--- config.mk ---
export PLATFORM = ihp-sg13g2
export DESIGN_NAME = fw_scoreboard
export DESIGN_NICKNAME = d
export VERILOG_FILES = /design/src/rtl/fw_pkg.sv /design/src/rtl/fw_match.sv /design/src/rtl/fw_scoreboard.sv
export SDC_FILE = /design/constraint.sdc
export NUM_CORES = 1
export LEC_CHECK = 0
export BUFFER_PORTS_ARGS = -buffer_cell sg13g2_buf_4
export CAP_MARGIN = 20
export CORE_MARGIN = 20
export CORE_UTILIZATION = 50
export CTS_BUF_LIST = sg13g2_buf_4
export CTS_CLUSTER_DIAMETER = 80
export DETAILED_ROUTE_END_ITERATION = 16
export GPL_TIMING_DRIVEN = 1
export PLACE_DENSITY_LB_ADDON = 0.2
export SLEW_MARGIN = 10
export SYNTH_ARGS = -nofsm -noshare
export SYNTH_HDL_FRONTEND = slang
export SYNTH_SLANG_ARGS = --single-unit
--- constraint.sdc ---
create_clock -name clk -period 1.15 [get_ports clk]
set_input_delay 0.23 -clock clk [delete_from_list [all_inputs] [get_ports clk]]
set_output_delay 0.23 -clock clk [all_outputs]
set_load 0.01 [all_outputs]
--- src/rtl/fw_pkg.sv ---
// Shared types for the forwarding/hazard scoreboard.
// One tracked in-flight write per post-decode stage.
package fw_pkg;

    localparam int FW_REG_W = 5;
    localparam int FW_ZERO_REG = 31;
    localparam int unsigned FW_SEL_NONE = '0;

    typedef struct packed {
        logic                valid;
        logic [FW_REG_W-1:0] dest;
        logic                wren;
        logic                load;
    } fw_entry_t;

    function automatic int sel_w(input int depth);
        return $clog2(depth + 1);
    endfunction

endpackage

--- src/rtl/fw_match.sv ---
// Checks one source operand against every in-flight entry.
// Picks the youngest match and flags a load sitting at entry 0.
module fw_match
    import fw_pkg::*;
#(
    parameter  int DEPTH    = 2,
    parameter  int ZERO_REG = FW_ZERO_REG,
    localparam int SELW     = sel_w(DEPTH)
) (
    input  fw_entry_t [DEPTH-1:0]    i_ent,
    input  logic      [FW_REG_W-1:0] i_src,
    input  logic                     i_used,
    output logic      [SELW-1:0]     o_sel,
    output logic                     o_hit0_load
);

    logic [DEPTH-1:0] w_match;

    always_comb begin
        w_match = '0;
        for (int k = 0; k < DEPTH; k++) begin
            w_match[k] = i_ent[k].valid & i_ent[k].wren & i_used
                       & (i_ent[k].dest == i_src)
                       & (i_ent[k].dest != FW_REG_W'(ZERO_REG));
        end
    end

    // Scan oldest to youngest so the youngest match is written last.
    always_comb begin
        o_sel = SELW'(FW_SEL_NONE);
        for (int k = DEPTH - 1; k >= 0; k--) begin
            if (w_match[k]) o_sel = SELW'(k + 1);
        end
    end

    assign o_hit0_load = w_match[0] & i_ent[0].load;

endmodule

--- src/rtl/fw_scoreboard.sv ---
// Forwarding select, load-use stall and stall counter for the pipeline.
// Entry 0 is the instruction one stage ahead of decode.
module fw_scoreboard
    import fw_pkg::*;
#(
    parameter  int NUM_SRC  = 2,
    parameter  int DEPTH    = 2,
    parameter  int REG_W    = FW_REG_W,
    parameter  int ZERO_REG = FW_ZERO_REG,
    parameter  int CNT_W    = 16,
    localparam int SELW     = sel_w(DEPTH)
) (
    input  logic                     clk,
    input  logic                     reset,
    input  logic                     issue_valid,
    input  logic [REG_W-1:0]         issue_dest,
    input  logic                     issue_wren,
    input  logic                     issue_load,
    input  logic                     flush,
    input  logic [NUM_SRC*REG_W-1:0] src_reg,
    input  logic [NUM_SRC-1:0]       src_used,
    output logic [NUM_SRC*SELW-1:0]  fw_sel,
    output logic                     stall,
    output logic [CNT_W-1:0]         stall_cnt
);

    if (REG_W != FW_REG_W) begin : g_bad_reg_w
        $error("REG_W must equal fw_pkg::FW_REG_W");
    end

    fw_entry_t [DEPTH-1:0] r_ent;
    logic      [CNT_W-1:0] r_cnt;
    logic    [NUM_SRC-1:0] w_hit0_load;
    logic                  w_stall;
    fw_entry_t             w_new;

    for (genvar i = 0; i < NUM_SRC; i++) begin : g_src
        fw_match #(
            .DEPTH    (DEPTH),
            .ZERO_REG (ZERO_REG)
        ) u_match (
            .i_ent       (r_ent),
            .i_src       (src_reg[i*REG_W +: REG_W]),
            .i_used      (src_used[i]),
            .o_sel       (fw_sel[i*SELW +: SELW]),
            .o_hit0_load (w_hit0_load[i])
        );
    end

    // Flush dominates: a squashed instruction never needs to wait.
    assign w_stall = issue_valid & ~flush & (|w_hit0_load);

    always_comb begin
        w_new = '0;
        if (issue_valid && !flush && !w_stall) begin
            w_new.valid = 1'b1;
            w_new.dest  = issue_dest;
            w_new.wren  = issue_wren;
            w_new.load  = issue_load;
        end
    end

    always_ff @(posedge clk) begin
        if (reset) begin
            r_ent <= '0;
            r_cnt <= '0;
        end else begin
            r_ent[0] <= w_new;
            for (int k = 1; k < DEPTH; k++) begin
                r_ent[k] <= r_ent[k-1];
            end
            if (w_stall && (r_cnt != '1)) begin
                r_cnt <= r_cnt + CNT_W'(1);
            end
        end
    end

    assign stall     = w_stall;
    assign stall_cnt = r_cnt;

endmodule

* After elaboration in Yosys (flattened, before gate mapping)
Cells that the tools add are included.
Storage, ports and cells: logic and storage cells 48, register bits 31, output and inout port bits 21, input bits 23
Cells by class: add/subtract/negate cells 1, bitwise logic cells 20, muxes and demuxes 5, reduce and logical (&&, ||, !) cells 7, equal/unequal tests 7
Operator list (count):
- $eq A5 B5 Y1 | 4
- $and A1 B1 Y1 | 18
- $add A16 B1 Y16 const B | 1
- $ne A16 B16 Y1 const B | 1
- $ne A5 B5 Y1 const B | 2
- $mux W2 | 4
- $mux W8 | 1
- $reduce_or A2 Y1 | 2
- $logic_and A1 B1 Y1 | 3
- $logic_not A1 Y1 | 2
- $not A1 Y1 | 2

* Depth between registers and ports, before layout
Gate-level depths: netlist of run 1.
depth after elaboration 11, depth in mapped cells 6, gate-level depth less buffers 5

* Modules after synthesis
A second synthesis of run 1 with hierarchy kept.
Unflattened totals: cells, all modules 185, area total of the unflattened synthesis 3142.5 µm²
By module, submodules not included:
- fw_scoreboard | area each 2612.7 µm², cells each 139, instances 1, sequential area each 1567.6 µm²
- fw_match | area each 264.9 µm², cells each 23, instances 2, sequential area each 0.0 µm²

* Worst setup path after synthesis of run 1
Ideal clock, no wire load.
path type reg-to-reg, from reg r_ent[3] in the netlist's numbering, to reg r_cnt[5] (netlist: stall_cnt[5]), stages on the path, launching flop included 7, data arrival time 1103 ps, period minus slack after synthesis 1224 ps, setup time 122 ps, buffers on the path 1, path slack -74 ps, data required time 1028 ps, path through dfrbpq_1 xor2_1 nor4_2 a22oi_1 buf_4 nor4_1 mux2_1
On the way: cells in the longest elaborated chain, start to end 7, elaborated cells between the ends (all ways) 12, those cells by class eq/ne: 3; bitwise: 7; reduce/logical: 2
RTL lines:
- start, declared | RTL line fw_scoreboard.sv:31 | fw_entry_t [DEPTH-1:0] r_ent;
- start signal, assigned by index | RTL line fw_scoreboard.sv:70 | r_ent[k] <= r_ent[k-1];
- $eq A5 B5 Y1 | RTL line fw_match.sv:23 | & (i_ent[k].dest == i_src)
- $and A1 B1 Y1 | RTL line fw_match.sv:23
- $and A1 B1 Y1 | RTL line fw_match.sv:24 | & (i_ent[k].dest != FW_REG_W'(ZERO_REG));
- $and A1 B1 Y1 | RTL line fw_match.sv:36 | assign o_hit0_load = w_match[0] & i_ent[0].load;
- $reduce_or A2 Y1 * | RTL line fw_scoreboard.sv:51 | assign w_stall = issue_valid & ~flush & (|w_hit0_load);
- $and A1 B1 Y1 * | RTL line fw_scoreboard.sv:51
- $logic_and A1 B1 Y1 * | RTL line fw_scoreboard.sv:72 | if (w_stall && (r_cnt != '1)) begin
- end signal, assigned | RTL line fw_scoreboard.sv:73 | r_cnt <= r_cnt + CNT_W'(1);
- end, declared | RTL line fw_scoreboard.sv:32 | logic [CNT_W-1:0] r_cnt;
Mark *: on every way between the ends. The rest lies on a longest branch, timed or not. A chain may end at the register's enable or synchronous reset.

* Worst setup path after layout of run 1
from reg r_ent[5] in the netlist's numbering, to out fw_sel[3]
On the way: cells in the longest elaborated chain, start to end 4, elaborated cells between the ends (all ways) 5, those cells by class eq/ne: 2; mux: 1; bitwise: 2
RTL lines:
- $eq A5 B5 Y1 | RTL line fw_match.sv:23
- $and A1 B1 Y1 | RTL line fw_match.sv:23
- $and A1 B1 Y1 * | RTL line fw_match.sv:24
- $mux W2 * | RTL line fw_match.sv:32 | if (w_match[k]) o_sel = SELW'(k + 1);
- end, declared | RTL line fw_scoreboard.sv:22 | output logic [NUM_SRC*SELW-1:0] fw_sel,
Marks and branches as above.

==> results of run 1 <==
==> flip-flops by register name, indices dropped and copies added (netlist names) <==
signal / flops
r_ent: 15
stall_cnt: 16
==> cell usage in the layout, fill, tap and decap left out, drive strengths merged <==
cell / netlist / final
a21oi: 9 / 9
nand3: 11 / 11
buf: 8 / 128
nand3b: 1 / 1
nor2b: 14 / 14
nand2b: 2 / 2
a221oi: 2 / 2
nor4: 12 / 12
nand2: 9 / 9
xor2: 17 / 17
and4: 2 / 2
nand4: 8 / 8
xnor2: 3 / 3
a22oi: 2 / 2
and3: 1 / 1
dfrbpq: 31 / 31
a21o: 1 / 1
mux2: 10 / 10
inv: 16 / 22
o21ai: 7 / 7
or2: 2 / 2
and2: 4 / 4
nor3: 8 / 8
or3: 5 / 5
nor2: 24 / 24
tiehi: 1 / 31
or4: 2 / 2
==> cells by family (layout without fill, tap and decap cells) <==
kind of cell	count (synthesis)	count (layout)	synth area share
compound gates	21	21	0.0615
xor+xnor	20	20	0.0857
buf+inv	24	150	0.0460
flops	31	31	0.448
mux	10	10	0.0535
other cells	1	31	0.00214
simple gates	105	105	0.303
==> synthesized netlist by cell type <==
| cell type | number |
|---|---|
| a21o_1 | 1 |
| a21oi_1 | 9 |
| a221oi_1 | 2 |
| a22oi_1 | 2 |
| and2_1 | 4 |
| and3_1 | 1 |
| and4_1 | 1 |
| and4_2 | 1 |
| buf_1 | 5 |
| buf_2 | 2 |
| buf_4 | 1 |
| dfrbpq_1 | 31 |
| inv_1 | 16 |
| mux2_1 | 10 |
| nand2_1 | 8 |
| nand2_2 | 1 |
| nand2b_1 | 2 |
| nand3_1 | 11 |
| nand3b_1 | 1 |
| nand4_1 | 8 |
| nor2_1 | 23 |
| nor2_2 | 1 |
| nor2b_1 | 14 |
| nor3_1 | 8 |
| nor4_1 | 9 |
| nor4_2 | 3 |
| o21ai_1 | 7 |
| or2_2 | 2 |
| or3_1 | 2 |
| or3_2 | 3 |
| or4_1 | 2 |
| tiehi | 1 |
| xnor2_1 | 3 |
| xor2_1 | 17 |
==> power groups by stage <==
stage	Sequential [mW]	Combinational, mW	Clock [mW]
after floorplan	1.49	0.0677	0
after global placement	1.49	0.142	0
after detailed placement	1.50	0.145	0
after CTS	1.48	0.153	0.592
after global routing	1.48	0.179	0.656
final	1.48	0.164	0.579
==> cell type report <==
class                           count  area [um^2]
Timing Repair Buffer              119         1290
Sequential cell                    31         1530
Tie cell                           31          225
Clock inverter                      6         32.7
Multi-Input combinational cell    156         1860
Fill cell                         294         1360
Inverter                           16         87.1
Clock buffer                        9          131
==> layer usage <==
layer   track usage  part of all wire  vias to the layer above
Metal3        0.114              0.42                       38
Metal2        0.190              0.56                      803
Metal4            0             0.020                        0
Metal1            -                 -                     1037
Metal5            0                 0                        -
==> critical path: stages (launching register included) <==
cell and delay [ns]:
dfrbpq_2 0.20, xor2_1 0.13, buf_2 0.11, nor4_2 0.16, nand2_2 0.09, nor2_2 0.09, nor3_2 0.05, buf_4 0.08
==> final timing paths <==
kind                                     startpoint                          to  slack (ns)  cells past startpoint
worst max-delay path            r_ent[5]$_SDFF_PP0_                   fw_sel[3]       -0.21                      7
worst min-delay path                  issue_dest[3]         r_ent[5]$_SDFF_PP0_        0.16                      3
worst max register to register  r_ent[3]$_SDFF_PP0_  stall_cnt[10]$_SDFFE_PP0P_       -0.18                      9
worst min register to register  r_ent[2]$_SDFF_PP0_        r_ent[10]$_SDFF_PP0_        0.31                      1
==> through the flow <==
step           power [mW]  utilization  hold slack [ns]
2_1_floorplan        1.56            -            0.278
5_1_grt              2.31        0.791            0.135
4_1_cts              2.22        0.780            0.145
3_5_place_dp         1.64        0.724            0.335
3_3_place_gp         1.64        0.724            0.321
6_report             2.22        0.791            0.155
==> what timing repair did <==
item	CTS	global route
gates resized for setup	24	8
pin swaps	24	14
setup buffers	9	5
endpoints found under the setup margin	29	29
cloned	0	0
==> results.json, run 1 <==
{
  "max_cap_viol_count": 0,
  "track_usage": 0.0737,
  "dpl.hpwl_mm": 5.77,
  "finalCriticalPeriod_ns": 1.36,
  "num_rows": 21,
  "remaining_drc_errors": 0,
  "fanout_violations": 0,
  "switching_share": 0.164,
  "ys_types": 34,
  "finalNetCount": 387,
  "fp.dieW_um": 122,
  "initial_utilization": 0.520,
  "holdBufCountCts": 0,
  "power.switching_mw": 0.365,
  "setup.worst_path.end_class": "primary output",
  "power_leakage_nw": 118,
  "setup.worst_path.start_class": "flop",
  "antennaDiodeCount": 0,
  "run_status": "finished, violations left",
  "clock-root-buffer": "buf_4",
  "routed_via_density": 5.10,
  "drt-initial-drc-count": 74,
  "power.density_cell_area_nw_per_um2": 431,
  "clock-sinks": 31,
  "metal3RoutedLength_mm": 3.22,
  "drt_first_pass_iters": 4,
  "final-instance-count-excl-fill": 368,
  "worst_slew_pin_slew_ns": 0.196,
  "dp_worst_setup_slack_ns": -0.155,
  "port_buffers": 43,
  "vias": 1878,
  "failed_checks": "setup timing",
  "metal4_wl_um": 150,
  "grt_setup_unrepaired": "true",
  "grt_pass1_wl_mm": 12.0,
  "max_clock_freq_mhz": 737,
  "synth.ff_latch_count": 31,
  "wl_per_cell_um": 20.6,
  "crit_fanout": 4,
  "post_synth_inst_count": 212,
  "cts_tree": "built",
  "first_global_vias": 1937,
  "synth_warn": 1,
  "last_weighted_congestion_value_of_the_routability_driven_placer": 0.486,
  "worst_skew_pair.late_latency_ns": 0.22,
  "p_clk_frac": 0.260,
  "tritoncts.num_buffers": 9,
  "area_delta_synth_final_pct": 52.1,
  "netlist_top_cells_area": "dfrbpq_1 45%, xor2_1 7.3%, mux2_1 5.4%",
  "pwr-share-comb": 0.074,
  "required_arrival_time_at_the_worst_endpoint_ns": 0.92,
  "core_area_um2": 6520,
  "netlist.top_cell.by_area": "dfrbpq_1",
  "hold_viol_final": 0,
  "routed_wirelength_mm": 7.59,
  "maxSlewViolCount": 0,
  "postLayoutSetupSlackWorst_ns": -0.207,
  "antenna_violating_nets_post_route": 0,
  "timing.setup.critical_path_class": "reg -> out",
  "layout-drive-gt1-share": 0.293,
  "die_y_um": 122,
  "internal_power_mw": 1.86,
  "ioPinCount": 44,
  "synth.cell_area_um2": 3390,
  "clk_path_buf_depth": 2,
  "htreeDepth": 3,
  "synth_area_per_cell_um2": 16.0,
  "relSlewSlack": 0.922,
  "cts.clk_slew.worst_paths_ns": 0.04,
  "grt_start_max_net_pins": 9,
  "min_path_type": "in -> reg",
  "final_min_period_over_clock_period": 1.18,
  "grt.overflow.total": 0,
  "post-synth-top-area-fraction": 0.448,
  "tapcell.inserted": 0,
  "numPlacedInstances": 339,
  "finalSetupViolCount": 29,
  "p_seq_frac": 0.666,
  "dpl_cell_area_um2": 4720,
  "grt_antenna_before_repair": 0,
  "setup_total_negative_slack_ns": -4.30,
  "seq_area_frac_synth": 0.448,
  "finClkSkew_ns": 0.00951,
  "vdd_ir_drop_max_mv": 10.9,
  "finalInstanceArea_um2": 5160,
  "critical_path_arrival_ns": 1.13,
  "design.die.area_um2": 15000,
  "route.layer.metal2.wl_mm": 4.22
}
Power figures use the tool's default switching activity.
==> inputs of run 2 (changes only) <==
Settings changed: CELL_PAD_IN_SITES_DETAIL_PLACEMENT set to 0, CELL_PAD_IN_SITES_GLOBAL_PLACEMENT set to 1, CORE_UTILIZATION 50 to 40, GPL_ROUTABILITY_DRIVEN set to 0.
==> run 2 against run 1 <==
  * The run still ends with setup timing unresolved
  * Sequential share of layout area shrank 0.75 points
  * Largest cell class unchanged
  * Final cell count grew 2.2%
  * Total power grew 1.1%
  * Largest power group unchanged
  * Maximum frequency shrank 0.63%
  * Non-clock buffer count grew 7
==> results.json, run 2 (synthesized netlist as in run 1, its figures left out) <==
{
  "cts.clk_slew.worst_paths_ns": 0.04,
  "finClkSkew_ns": 0.00897,
  "power.density_cell_area_nw_per_um2": 423,
  "vdd_ir_drop_max_mv": 12.8,
  "worst_hold_path.endpoint": "r_ent[6]$_SDFF_PP0_",
  "timing.critical_path.from": "r_ent[6]$_SDFF_PP0_",
  "final_min_period_over_clock_period": 1.19,
  "cts_tree": "built",
  "routed_via_density": 5.07,
  "required_arrival_time_at_the_worst_endpoint_ns": 0.92,
  "final_cell_mix": "68 x buf_1, 52 x buf_4, 31 x tiehi",
  "final_core_utilization": 0.666,
  "crit_fanout": 4,
  "initial_utilization": 0.425,
  "timing.setup.critical_path_class": "reg -> out",
  "power.total_mw": 2.25,
  "worstRegToRegCells": 9,
  "layout_commonest_cell": "buf_1",
  "top_family_by_delay_on_critical_path": "simple AND/OR/NAND/NOR gates",
  "antenna_violating_nets_post_route": 0,
  "grt.overflow.total": 0,
  "port_buffers": 43,
  "finalCriticalPeriod_ns": 1.37,
  "dpl.hpwl_mm": 5.86,
  "failed_checks": "setup timing",
  "core_area_um2": 7970,
  "grt_setup_unrepaired": "true",
  "power_leakage_nw": 200,
  "largest_register_ff_count": 16,
  "slowest_stage": "dfrbpq_2",
  "worst_skew_pair.late_latency_ns": 0.22,
  "vias": 1906,
  "r2r-end": "stall_cnt[6]$_SDFFE_PP0P_",
  "grt_start_max_net_pins": 9,
  "critical-path-max-stage-delay_ns": 0.20,
  "critical_path_arrival_ns": 1.14,
  "relSlewSlack": 0.927,
  "tritoncts.num_buffers": 9,
  "hold_depth": 3,
  "wl_per_cell_um": 20.6,
  "run_status": "finished, violations left",
  "track_usage": 0.0641,
  "max_clock_freq_mhz": 732,
  "remaining_drc_errors": 0,
  "num_rows": 23,
  "cp.buffers_inverters": 2,
  "seq_area_um2": 1540,
  "fanout_violations": 0,
  "grt_pass1_wl_mm": 12.4,
  "max_cap_viol_count": 0,
  "timing.rr.start": "r_ent[3]$_SDFF_PP0_",
  "ioPinCount": 44,
  "hp-start": "issue_dest[4]",
  "clk_path_buf_depth": 2,
  "layout.filler_cells": 406,
  "drt_first_pass_iters": 4,
  "reg2reg_setup_slack_ns": -0.19,
  "setup.worst_path.end_class": "primary output",
  "finalNetCount": 394,
  "routed_wirelength_mm": 7.76,
  "clock-root-buffer": "buf_4",
  "multi_input_comb_area_um2": 1910,
  "clock-sinks": 31,
  "first_global_vias": 2028,
  "grt_antenna_before_repair": 0,
  "htreeDepth": 3,
  "setup.worst_path.start_class": "flop",
  "postLayoutSetupSlackWorst_ns": -0.216,
  "tapcell.inserted": 0,
  "design.die.area_um2": 17400,
  "antennaDiodeCount": 0,
  "hold_viol_final": 0,
  "die_y_um": 132,
  "holdWs_ns": 0.160,
  "holdBufCountCts": 0,
  "maxSlewViolCount": 0,
  "min_path_type": "in -> reg",
  "area_delta_synth_final_pct": 56.6,
  "drt-initial-drc-count": 87,
  "fp.dieW_um": 132,
  "critical_path.cell_chain": "xor2_1 > nor4_2 > nand3_1 > buf_1 > a21oi_2 > buf_8",
  "layout-drive-gt1-share": 0.324,
  "finalSetupViolCount": 29,
  "worst_slew_pin_slew_ns": 0.184
}
run 2: tightest hold or removal path, cell delays in order:
cell	delay, ns
buf_4	0.06
inv_1	0.03
nor2_2	0.03
run 2: worst max-delay path by stage:
stage                     depth (start not counted)  slack [ns]                    endpoint
after floorplan                                   5       -0.05  stall_cnt[12]$_SDFFE_PP0P_
after global placement                            8       -0.14   stall_cnt[2]$_SDFFE_PP0P_
after detailed placement                          7       -0.16   stall_cnt[3]$_SDFFE_PP0P_
after CTS                                         6       -0.21                   fw_sel[1]
after global routing                              6       -0.29                       stall
final                                             6       -0.22                       stall
run 2: area by class of cell:
cell class,instances,share of cell area
multi-input cells,156,0.360
flip-flops and latches,31,0.290
repair buffers,126,0.259
tie cells,31,0.0424
clock buffers,9,0.0246
inverters,16,0.0167
clock inverters,7,0.00718
run 2: per-layer routing:
layer,track usage,vias to the layer above,wire [um],share of wire
Metal1,-,1052,-,-
Metal2,0.163,810,4220,0.54
Metal3,0.101,44,3300,0.42
Metal4,0.00108,0,249,0.032
Metal5,0,-,0,0
run 2: metrics by stage:
step                setup slack, ns  TNS, ns  area, um^2  std cells
floorplan                   -0.0541   -0.221        3660        242
global placement             -0.144    -2.70        4720        342
detailed placement           -0.164    -2.98        4720        342
CTS                          -0.207    -2.60        5140        370
global route                 -0.288    -6.11        5310        376
finish                       -0.216    -3.99        5310        376
run 2: repair_timing:
action,in CTS,in global routing
gates resized for setup,28,24
hold endpoints to repair,0,0
setup buffers,12,6
pin swaps,29,14
setup endpoints to repair,29,29
run 2: where the power goes:
group / total, mW / switching [mW] / internal [mW]
Sequential: 1.48 / 0.00736 / 1.47
Clock: 0.593 / 0.288 / 0.305
Combinational: 0.174 / 0.0844 / 0.0892
